[src/rtl/cross_product_seq.sv]
// cross_product_seq: sequential 3-D signed cross product R = A x B.
// One shared W x W signed multiplier is time-multiplexed over six CALC cycles.
// Operands come in over a valid/ready handshake and results go out over another.
//
// Ports:
//   clk, rst            clock (rising edge), asynchronous active-high reset
//   in_valid, in_ready  operand handshake; in_ready high only in IDLE
//   ax..az, bx..bz      W-bit signed components of A and B
//   out_valid, out_ready result handshake; result held while out_ready is low
//   rx, ry, rz          2W-bit signed components of R
//   busy                high while computing or holding a result
module cross_product_seq #(
  parameter int unsigned W = 8
) (
  input  logic                  clk,
  input  logic                  rst,
  input  logic                  in_valid,
  output logic                  in_ready,
  input  logic signed [W-1:0]   ax,
  input  logic signed [W-1:0]   ay,
  input  logic signed [W-1:0]   az,
  input  logic signed [W-1:0]   bx,
  input  logic signed [W-1:0]   by,
  input  logic signed [W-1:0]   bz,
  output logic                  out_valid,
  input  logic                  out_ready,
  output logic signed [2*W-1:0] rx,
  output logic signed [2*W-1:0] ry,
  output logic signed [2*W-1:0] rz,
  output logic                  busy
);

  localparam int unsigned RW = 2 * W;

  typedef enum logic [1:0] {
    S_IDLE,
    S_CALC,
    S_DONE
  } state_t;

  state_t                r_state;
  logic [2:0]            r_step;
  logic signed [W-1:0]   r_ax, r_ay, r_az, r_bx, r_by, r_bz;
  logic signed [RW-1:0]  r_acc_x, r_acc_y, r_acc_z;

  logic signed [W-1:0]   w_mul_a, w_mul_b;
  logic signed [RW-1:0]  w_prod;

  // Operand select for the shared multiplier, one product term per step
  always_comb begin
    w_mul_a = '0;
    w_mul_b = '0;
    case (r_step)
      3'd0: begin w_mul_a = r_ay; w_mul_b = r_bz; end
      3'd1: begin w_mul_a = r_az; w_mul_b = r_by; end
      3'd2: begin w_mul_a = r_az; w_mul_b = r_bx; end
      3'd3: begin w_mul_a = r_ax; w_mul_b = r_bz; end
      3'd4: begin w_mul_a = r_ax; w_mul_b = r_by; end
      3'd5: begin w_mul_a = r_ay; w_mul_b = r_bx; end
      default: begin w_mul_a = '0; w_mul_b = '0; end
    endcase
  end

  // Operands are sign-extended to 2W first; the full product fits 2W bits
  assign w_prod = RW'(w_mul_a) * RW'(w_mul_b);

  // Control FSM, operand latches, accumulators and registered outputs
  always_ff @(posedge clk or posedge rst) begin
    if (rst) begin
      r_state   <= S_IDLE;
      r_step    <= 3'd0;
      r_ax      <= '0;
      r_ay      <= '0;
      r_az      <= '0;
      r_bx      <= '0;
      r_by      <= '0;
      r_bz      <= '0;
      r_acc_x   <= '0;
      r_acc_y   <= '0;
      r_acc_z   <= '0;
      rx        <= '0;
      ry        <= '0;
      rz        <= '0;
      in_ready  <= 1'b1;
      out_valid <= 1'b0;
      busy      <= 1'b0;
    end else begin
      case (r_state)
        S_IDLE: begin
          if (in_valid && in_ready) begin
            r_ax     <= ax;
            r_ay     <= ay;
            r_az     <= az;
            r_bx     <= bx;
            r_by     <= by;
            r_bz     <= bz;
            r_step   <= 3'd0;
            in_ready <= 1'b0;
            busy     <= 1'b1;
            r_state  <= S_CALC;
          end
        end

        S_CALC: begin
          r_step <= r_step + 3'd1;
          case (r_step)
            3'd0: r_acc_x <= w_prod;
            3'd1: r_acc_x <= r_acc_x - w_prod;
            3'd2: r_acc_y <= w_prod;
            3'd3: r_acc_y <= r_acc_y - w_prod;
            3'd4: r_acc_z <= w_prod;
            3'd5: begin
              // Final subtraction goes straight into rz; results publish together
              rx        <= r_acc_x;
              ry        <= r_acc_y;
              rz        <= r_acc_z - w_prod;
              out_valid <= 1'b1;
              r_step    <= 3'd0;
              r_state   <= S_DONE;
            end
            default: r_step <= 3'd0;
          endcase
        end

        S_DONE: begin
          if (out_ready) begin
            out_valid <= 1'b0;
            busy      <= 1'b0;
            in_ready  <= 1'b1;
            r_state   <= S_IDLE;
          end
        end

        default: begin
          r_state   <= S_IDLE;
          r_step    <= 3'd0;
          in_ready  <= 1'b1;
          out_valid <= 1'b0;
          busy      <= 1'b0;
        end
      endcase
    end
  end

endmodule

[config.mk]
export PLATFORM = ihp-sg13g2
export DESIGN_NAME = cross_product_seq
export DESIGN_NICKNAME = d
export VERILOG_FILES = /design/src/rtl/cross_product_seq.sv
export SDC_FILE = /design/constraint.sdc
export NUM_CORES = 1
export LEC_CHECK = 0
export BUFFER_PORTS_ARGS = -buffer_cell sg13g2_buf_1
export CORE_MARGIN = 25
export CORE_UTILIZATION = 50
export CTS_CLUSTER_DIAMETER = 200
export DETAILED_ROUTE_END_ITERATION = 10
export PLACE_DENSITY = 0.68
export SLEW_MARGIN = 20
export SYNTH_ARGS = -nofsm -noshare
export SYNTH_HDL_FRONTEND = slang
export SYNTH_SLANG_ARGS = --single-unit
[constraint.sdc]
create_clock -name clk -period 8.61 [get_ports clk]
set_clock_uncertainty 0.2 [all_clocks]
set_input_delay 0.861 -clock clk [delete_from_list [all_inputs] [get_ports clk]]
set_output_delay 0.861 -clock clk [all_outputs]
set_load 0.05 [all_outputs]
# == Word level (Yosys, flattened, before mapping) ==
# Index checks and enable logic that the tools add are counted.
# classes
multipliers,1
muxes,19
n_addsub,4
reduce_logical,21
eq_ne,10
bitwise,3
# op_table
op,count
$pmux W16 S2,2
$pmux W8 S3,2
$sub A16 B16 Y16,3
$mul A8 B8 Y16,1
$reduce_and A2 Y1,6
$reduce_or A2 Y1,6
$pmux W1 S3,3
$pmux W3 S3,1
$reduce_and A3 Y1,3
$eq A3 B2 Y1 const B,2
$eq A3 B3 Y1 const B,2
$mux W2,3
$mux W3,2
$pmux W2 S3,1
$mux W1,5
$reduce_or A5 Y1,1
$ne A2 B2 Y1 const B,2
$reduce_bool A2 Y1,2
$add A3 B1 Y3 const B,1
$eq A3 B1 Y1 const B,1
$logic_not A3 Y1,1
$not A1 Y1,3
$eq A2 B1 Y1 const B,1
$eq A2 B2 Y1 const B,1
3 further kinds,3
# totals
in_bits,52
register_bits,152
output_inout_bits,51

# == Longest topological paths before layout ==
# Gate-level depths: netlist (run 1).
# logic_depth
depth_word,6
depth_mapped,36
mapped_depth_nobuf,23

# == Worst setup path before layout (run 1) ==
# No wires, ideal clock.
# synth_path
path_kind,flip-flop to flip-flop
from,reg r_step[0]
to,reg r_acc_x[15]
stages_incl_launch_ff,33
setup_ns,0.134
required_ns,8.276
n_path_buf,9
setup_slack_ns,4.369
arrival_ns,3.906
path_cell_list,dfrbpq_1 > buf_16 > buf_8 > nand3b_1 > a21o_1 > buf_2 > a22oi_1 > xnor2_1 > xnor2_1 > xor2_1 > xnor2_1 > xnor2_1 > o21ai_1 > buf_1 > nand4_1 > buf_2 > a21oi_2 > buf_8 > mux2_1 > nor4_2 > a221oi_1 > a221oi_1 > buf_2 > o21ai_1 > and2_1 > buf_4 > a221oi_1 > a221oi_1 > or3_1 > buf_4 > mux2_1 > nor3_2 > nor4_2
# synth_between
elab_chain_len,6
elab_cells_between_ends,19
classes_between,add/sub: 1; mul: 1; eq/ne: 5; mux: 3; reduce/logical: 9
# synth_lines
item,line_no,text
"start, declared",42,logic [2:0] r_step;
"start signal, assigned",105,r_step <= r_step + 3'd1;
$eq A3 B2 Y1 (tied with other cells),53,case (r_step)
$reduce_or A2 Y1 (no line),--,
$pmux W8 S3,53,
$mul A8 B8 Y16,65,assign w_prod = RW'(w_mul_a) * RW'(w_mul_b);
$sub A16 B16 Y16,108,3'd1: r_acc_x <= r_acc_x - w_prod;
$pmux W16 S2,106,case (r_step)
"end signal, assigned",107,3'd0: r_acc_x <= w_prod;
"end signal, assigned",108,
"end, declared",44,"logic signed [RW-1:0] r_acc_x, r_acc_y, r_acc_z;"
# Several ways; a longest one is shown, not always the timed one.
# A chain may end at the register's enable or synchronous reset.

# == Final worst setup path (run 1) ==
# Same ends and word-level chain as after synthesis.

==> results.md, run 1 <==
- Final Hold Vio Count: 0
- Slew HR: between 60% and 70%
- CTS Hold Bufs: 0
- RSZ-0062 raised after global routing: false
- Hold path cells: 2
- Drt drc: 0
- Total GRT Usage: under 10%
- CP max FO: 8
- Initial drt markers: 718
- Metal3 Wirelength: around 22,000 um
- Clk Latency, worst-skew pair: 0.37 ns
- Syn nets: ~1,800
- Synthesized instance count: 1,744
- H-tree Lvls: 5
- Cell mode on critical path: buf_1
- DR WL Metal4: ~2100 um
- Post-DRT Antenna Nets: 0
- Antenna violations before repair: 0
- Core area: 0.04675 mm^2
- # IOs: 103
- Period utilization: about two thirds
- CTS tree: built
- Max-fanout violation count: 1
- Synth Register Bits: between 150 and 200
- YS warnings: 1
- Grt total ovfl: 0
- Share of cells above drive strength 1: 3.556%
- Pre-antenna DRT Iters: 5
- Setup TNS: 0 ns
- Worst-path clk slew: about 0.03 ns
- CTS Buf Count: 49
- Reg area: around 0.0074 mm^2
- Worst Max-Slew Pin Slew: 0.8266 ns
- Worst hold path class: flop to flop
- Maximum buffer depth of the clock tree: 3
- Die Footprint: 0.07158 mm^2
- Syn Std Cell Area: approximately 0.024 mm^2
- Port bufs: between 100 and 150
- Ant. Diodes: 0
- Post-Route WL: 47,030 um
- Setup bufs post-CTS: 0
- DR vias/cell: between 6 and 7
- Synth area leader: dfrbpq_1
- Critical path data required time: between 8 and 9 ns
- Synthesized area per cell: 13.57 um^2
- Dpl ws: 2.852 ns
- First-pass GRT wire length: ~75,000 um
- Area grow syn2layout: 4.578%
- Die X: about 270 um
- FMAX: ~170 MHz
- CTS sink cnt: around 150
- Yosys cell types: 37
- Seq/Total Area, Yosys: between 30% and 40%
- Final setup viols: 0
- RD Place Congestion: just over 0.5
- Via count of the first global-routing pass: around 12,000
- Layout Nets: 1,846
- Metal2 WL: ~23,000 um
- Worst path max stage delay: roughly 0.32 ns
- CP max-delay cell: a221oi_1
- Avg WL per Cell: 26.13 um
- # resized after CTS: 0
- Fillers: roughly 2,700
- # Taps: 0
- Rows: 57
- Post-DP HPWL: 37,280 um
- Die H: about 270 um
- Worst setup margin: ~2.7 ns
- Crit path time final: between 5 and 6 ns
- Clk root buf: buf_8
- Synth area leaders: dfrbpq_1 31%, mux2_1 8.7%, o21ai_1 7.2%, nand2_1 6.6%, xnor2_1 6.2%
- Top layer reached by signal wires: Metal5
- Top cell type's share of synthesized area: 31.47%
- Post-synth top flop: dfrbpq_1
- Critical setup path kind: flop to flop
- Reg2reg path depth: 30
- Slew Limit Fails: 0
- Worst Setup Start Kind: flop
- Status: complete, but fails checks
- Max Cap Viol: 0
- Multi-input gate area: around 0.014 mm^2
- Via count: ~12,000
- Largest net degree at the start of global routing: 17
- Initial core utilization: 50.62%
- CP endpoint kind: flop
- Failing checks: fanout limit
- CP arrival: 5.90 ns
[kinds of logic after synthesis]
logic type	after synthesis	share of synthesized area (%)
buffers and inverters	279	10.02
xor gates and xnor gates	125	7.669
muxes	114	8.827
and+or+nand+nor	632	22.93
AOI/OAI and AO/OA	442	19.08
DFF	152	31.47
[critical path: cells and delay by family (launching register included)]
| kind | cells | cell delay, ns |
|---|---|---|
| AO/OA/AOI/OAI | 11 | 2.11 |
| XOR/XNOR | 1 | 0.21 |
| buffers and inverters | 8 | 1.53 |
| AND/OR/NAND/NOR | 8 | 1.08 |
| flip-flops | 1 | 0.23 |
| multiplexers | 2 | 0.36 |
[stage by stage]
step	instances	cell area (um^2)	utilization, %	hold WS (ns)
after floorplan	1744	23660	-	0.06252
after global placement	1743	23200	49.63	0.06935
after detailed placement	1743	23200	49.63	0.07547
after CTS	1800	24750	52.94	0.08215
after global routing	1800	24750	52.94	0.09717
final	1800	24750	52.94	0.07848
[cells in the mapped netlist, types with 19 or more instances]
library cell    n
xnor2_1       101
and2_1         43
a21o_1         41
mux2_1        113
nand4_1        20
inv_1          61
xor2_1         24
a221oi_1       32
buf_1         128
nand2_1       214
buf_2          59
dfrbpq_1      152
nor2_1        139
buf_4          22
nor3_1         41
nand2b_1       19
nand3_1        46
o21ai_1       188
a22oi_1        90
or2_1          23
a21oi_1        87
[state kept, by name, indices dropped and copies added (netlist names), 2 cells and up]
| name | count |
|---|---|
| r_step | 3 |
| r_ay | 8 |
| r_bx | 8 |
| r_by | 8 |
| r_ax | 8 |
| rz | 16 |
| rx | 16 |
| r_acc_y | 16 |
| r_bz | 8 |
| r_acc_x | 16 |
| r_acc_z | 16 |
| ry | 16 |
| r_az | 8 |
| r_state | 2 |
[cell usage in the layout, fill, tap and decap left out, drive strengths merged]
cell type / Yosys / final
and4: 5 / 5
xnor2: 101 / 101
and3: 13 / 13
nand4: 20 / 20
a21oi: 91 / 91
or4: 7 / 7
buf: 218 / 266
a221oi: 32 / 32
o21ai: 188 / 188
nor2: 142 / 142
xor2: 24 / 24
nor3: 45 / 45
or2: 23 / 23
nand3b: 14 / 14
a21o: 41 / 41
nor2b: 14 / 14
and2: 43 / 43
nand2: 215 / 215
nand2b: 19 / 19
mux4: 1 / 1
a22oi: 90 / 90
mux2: 113 / 113
inv: 61 / 69
nor4: 13 / 13
dfrbpq: 152 / 152
nand3: 46 / 46
or3: 13 / 13
[final timing paths]
kind,startpoint,to,slack (ns)
max,r_step[0]$_DFFE_PP0P_,r_acc_x[15]$_DFFE_PP0P_,2.74
min,rz[10]$_DFFE_PP0P_,rz[10]$_DFFE_PP0P_,0.08
max reg2reg,r_step[0]$_DFFE_PP0P_,r_acc_x[15]$_DFFE_PP0P_,2.74
min reg2reg,rz[10]$_DFFE_PP0P_,rz[10]$_DFFE_PP0P_,0.08
max in group asynchronous,rst,rx[12]$_DFFE_PP0P_,6.39
min in group asynchronous,rst,r_bx[6]$_DFFE_PP0P_,0.61
[area by class of cell]
cell class / count / area share, %
clock buffer: 49 / 6.078
clock inverter: 8 / 0.1760
inverter: 61 / 1.342
multi-input combinational: 1313 / 55.95
sequential: 152 / 30.09
timing repair buffer: 217 / 6.364
[metal layers]
metal	GRT usage (%)	up-vias
Metal1	-	6184
Metal2	20.39	5623
Metal3	14.13	380
Metal4	0.1544	4
Metal5	0	-
Power of run 1 is not shown: default switching activity piles up to over one toggle a cycle in this logic, so the estimate is an artifact.
==> run 2: changes to the inputs <==
ABC_AREA = 1   (was not set)
PLACE_DENSITY = 0.71   (was 0.68)
clock period = 4.9 ns   (was 8.61 ns; I/O delays follow)
==> run 2 against run 1 <==
Compared with the run above: the flow still finishes with violations (fanout limit); area after synthesis is 17% lower; maximum frequency up 37%; register-to-register slack got worse by 2.1 ns; first-iteration DRC count down 26%; setup slack lost 2.1 ns; flip-flop and latch count unchanged; cell count shrank 8.8%; critical path depth is 11 higher; critical path type unchanged.
==> results.md, run 2 <==
- Area grow syn2layout: 12.07%
- Worst r2r src: r_step[0]$_DFFE_PP0P_
- CP endpoint: r_acc_y[15]$_DFFE_PP0P_
- CP arrival: 4.33 ns (-1.57 ns)
- Clk root buf: buf_8
- Reg area: 0.007446 mm^2 (unchanged)
- Inst Count DP: 1,571 (-9.9%)
- Antenna violations before repair: 0 (unchanged)
- Post-synth top flop: dfrbpq_1
- Reg2reg path depth: 41 (+37%)
- Period utilization: 87.32% (+19 points)
- # IOs: 103 (unchanged)
- Grt total ovfl: 0 (unchanged)
- Top cell type's share of synthesized area: 38.04% (+6.6 points)
- Core area: 0.03803 mm^2 (-19%)
- Max-fanout violation count: 1 (unchanged)
- Final setup viols: 0 (unchanged)
- Final instance area: 0.02194 mm^2 (-11%)
- Initial drt markers: 532 (-26%)
- Via count of the first global-routing pass: 9,837 (-17%)
- Initial core utilization: 51.47% (+0.85 points)
- Placed Area: 0.02025 mm^2 (-13%)
- Metal2 WL: 19,880 um (-14%)
- CP endpoint kind: flop
- Slew HR: 83.30% (+16 points)
- CTS tree: built
- Status: complete, but fails checks
- Cell with the most instances after synthesis: nand2_1
- Avg WL per Cell: 22.92 um (-12%)
- Post-DP HPWL: 30,100 um (-19%)
- Non-filler cells, final: 1,642 (-8.8%)
- Rows: 51 (-11%)
- Worst-path clk slew: 0.03 ns (about the same)
- DR vias/cell: 5.942 (-12%)
- CTS Buf Count: 49 (unchanged)
- H-tree Lvls: 5 (unchanged)
- Syn Std Cell Area: 0.01957 mm^2 (-17%)
- First-pass GRT wire length: 61,260 um (-18%)
- Post-DRT Antenna Nets: 0 (unchanged)
- Crit path time final: 4.278 ns (-1.596 ns)
- Cell mode on critical path: nand2_1
- Yosys cell types: 30 (-19%)
- Final Hold Vio Count: 0 (unchanged)
- Metal3 Wirelength: 16,260 um (-25%)
- Ant. Diodes: 0 (unchanged)
- Setup TNS: 0 ns (unchanged)
- CP max FO: 8 (unchanged)
- Die X: 247.9 um (-7.4%)
- Slew Limit Fails: 0 (unchanged)
- CP max-delay cell: nand3_1
- Multi-input gate area: 0.01077 mm^2 (-22%)
- Die H: 247.9 um (-7.4%)
- Max Cap Viol: 0 (unchanged)
- Post-Route WL: 37,630 um (-20%)
- Synth area leaders: dfrbpq_1 38%, nand2_1 10%, a21oi_1 6.4%, xnor2_1 6.2%, nand3_1 5.8%
- Critical setup path kind: flop to flop
- Worst reg2reg endpoint: r_acc_y[15]$_DFFE_PP0P_
- Die Footprint: 0.06143 mm^2 (-14%)
- Synthesized instance count: 1,454 (-17%)
- RSZ-0062 raised after global routing: false
- Most common cell after layout, fill and taps aside: nand2_1
- Failing checks: fanout limit
- Worst Max-Slew Pin Slew: 0.4188 ns (-0.4078 ns)
- Largest net degree at the start of global routing: 17 (unchanged)
- Critical path data required time: 4.96 ns (-3.68 ns)
- RD Place Congestion: 0.5171 (+0.47%)
- Synth area leader: dfrbpq_1
- Fillers: 2,108 (-22%)
- Layout Nets: 1,688 (-8.6%)
- Clk Latency, worst-skew pair: 0.37 ns (about the same)
- Seq/Total Area, Yosys: 38.04% (+6.6 points)
- Worst Setup Start Kind: flop
- Critical path startpoint: r_step[0]$_DFFE_PP0P_
- Syn nets: 1,506 (-16%)
- Worst hold path class: flop to flop
- DR WL Metal4: 1498 um (-29%)
- Worst path max stage delay: 0.34 ns (+0.02 ns)
- Via count: 9,757 (-20%)
- Share of cells above drive strength 1: 9.683% (+6.1 points)
- Synthesized area per cell: 13.46 um^2 (-0.78%)
- Synth cell count leaders: 279 x nand2_1, 152 x dfrbpq_1, 144 x nor2_1
- CTS sink cnt: 152 (unchanged)
- Total GRT Usage: 8.252% (-0.26 points)
- FMAX: 233.7 MHz (+37%)
- Maximum buffer depth of the clock tree: 3 (unchanged)
- Pre-antenna DRT Iters: 5 (unchanged)
- Flop2flop setup slack: 0.62 ns (-2.11 ns)
- Highest-count cells in the layout ignoring fill and taps: 279 x nand2_1, 178 x buf_1, 152 x dfrbpq_1
- # Taps: 0 (unchanged)
- YS warnings: 1 (unchanged)
- Drt drc: 0 (unchanged)
- Synth Register Bits: 152 (unchanged)
- Port bufs: 102 (unchanged)
==> run 2: cell types whose count changed in the layout (fill, tap and decap cells not counted), moves of 39 or more <==
cell	delta
inv_1	+56
a21oi_1	+51
nand3_1	+79
o21ai_1	-128
mux2_1	-64
nand2_1	+65
a22oi_1	-88
nand2_2	+67
buf_1	-39
==> run 2: per-stage QoR <==
stage / util, % / hold slack (ns) / worst slack, ns
floorplan: - / 0.08080 / 1.413
global placement: 53.25 / 0.08958 / 0.5584
detailed placement: 53.25 / 0.09056 / 0.4051
CTS: 57.32 / 0.08138 / 0.4167
global route: 57.68 / 0.07365 / 0.02391
finish: 57.68 / 0.09496 / 0.6215
==> run 2: layer usage <==
layer / vias to the layer above / GRT usage [%] / share of wire (%)
Metal5: - / 0 / 0
Metal4: 0 / 0.1753 / 4.0
Metal1: 5152 / - / -
Metal2: 4363 / 20.79 / 53
Metal3: 242 / 12.87 / 43
==> run 2: cell families (layout without fill, tap and decap cells) <==
group | after synthesis | count (layout) | share of synthesized area [%]
AOI/OAI and AO/OA | 218 | 218 | 10.51
xor gates and xnor gates | 137 | 137 | 10.16
and+or+nand+nor | 709 | 709 | 29.80
muxes | 49 | 49 | 4.542
DFF | 152 | 152 | 38.04
buffers and inverters | 189 | 377 | 6.943
==> run 2: final cells by class <==
cell class / count / area share (%)
multi-input combinational: 1113 / 49.09
sequential: 152 / 33.95
clock buffer: 49 / 6.857
timing repair buffer: 184 / 6.261
inverter: 136 / 3.648
clock inverter: 8 / 0.1985
==> run 2: timing repair <==
action,CTS,global route
hold buffers,0,0
resized for setup,0,0
endpoints found under the setup margin,0,5
setup buffers,0,14
==> run 2: worst min path at each step <==
stage	from	cells after the start	slack (ns)	endpoint
after global routing	ax[4]	2	0.07	r_ax[4]$_DFFE_PP0P_
after detailed placement	rz[15]$_DFFE_PP0P_	2	0.09	rz[15]$_DFFE_PP0P_
after global placement	rz[15]$_DFFE_PP0P_	2	0.09	rz[15]$_DFFE_PP0P_
after floorplan	r_acc_y[15]$_DFFE_PP0P_	2	0.08	r_acc_y[15]$_DFFE_PP0P_
final	out_valid$_DFFE_PP0P_	2	0.09	out_valid$_DFFE_PP0P_
after CTS	ax[4]	2	0.08	r_ax[4]$_DFFE_PP0P_
==> run 2: worst max-delay path, delay by kind of cell (launching register included) <==
family / cells / cell delay, ns
XOR/XNOR: 1 / 0.15
flip-flops: 1 / 0.28
buffers and inverters: 5 / 0.38
AO/OA/AOI/OAI: 2 / 0.29
AND/OR/NAND/NOR: 33 / 2.83
Power of run 2 is left out for the same reason.
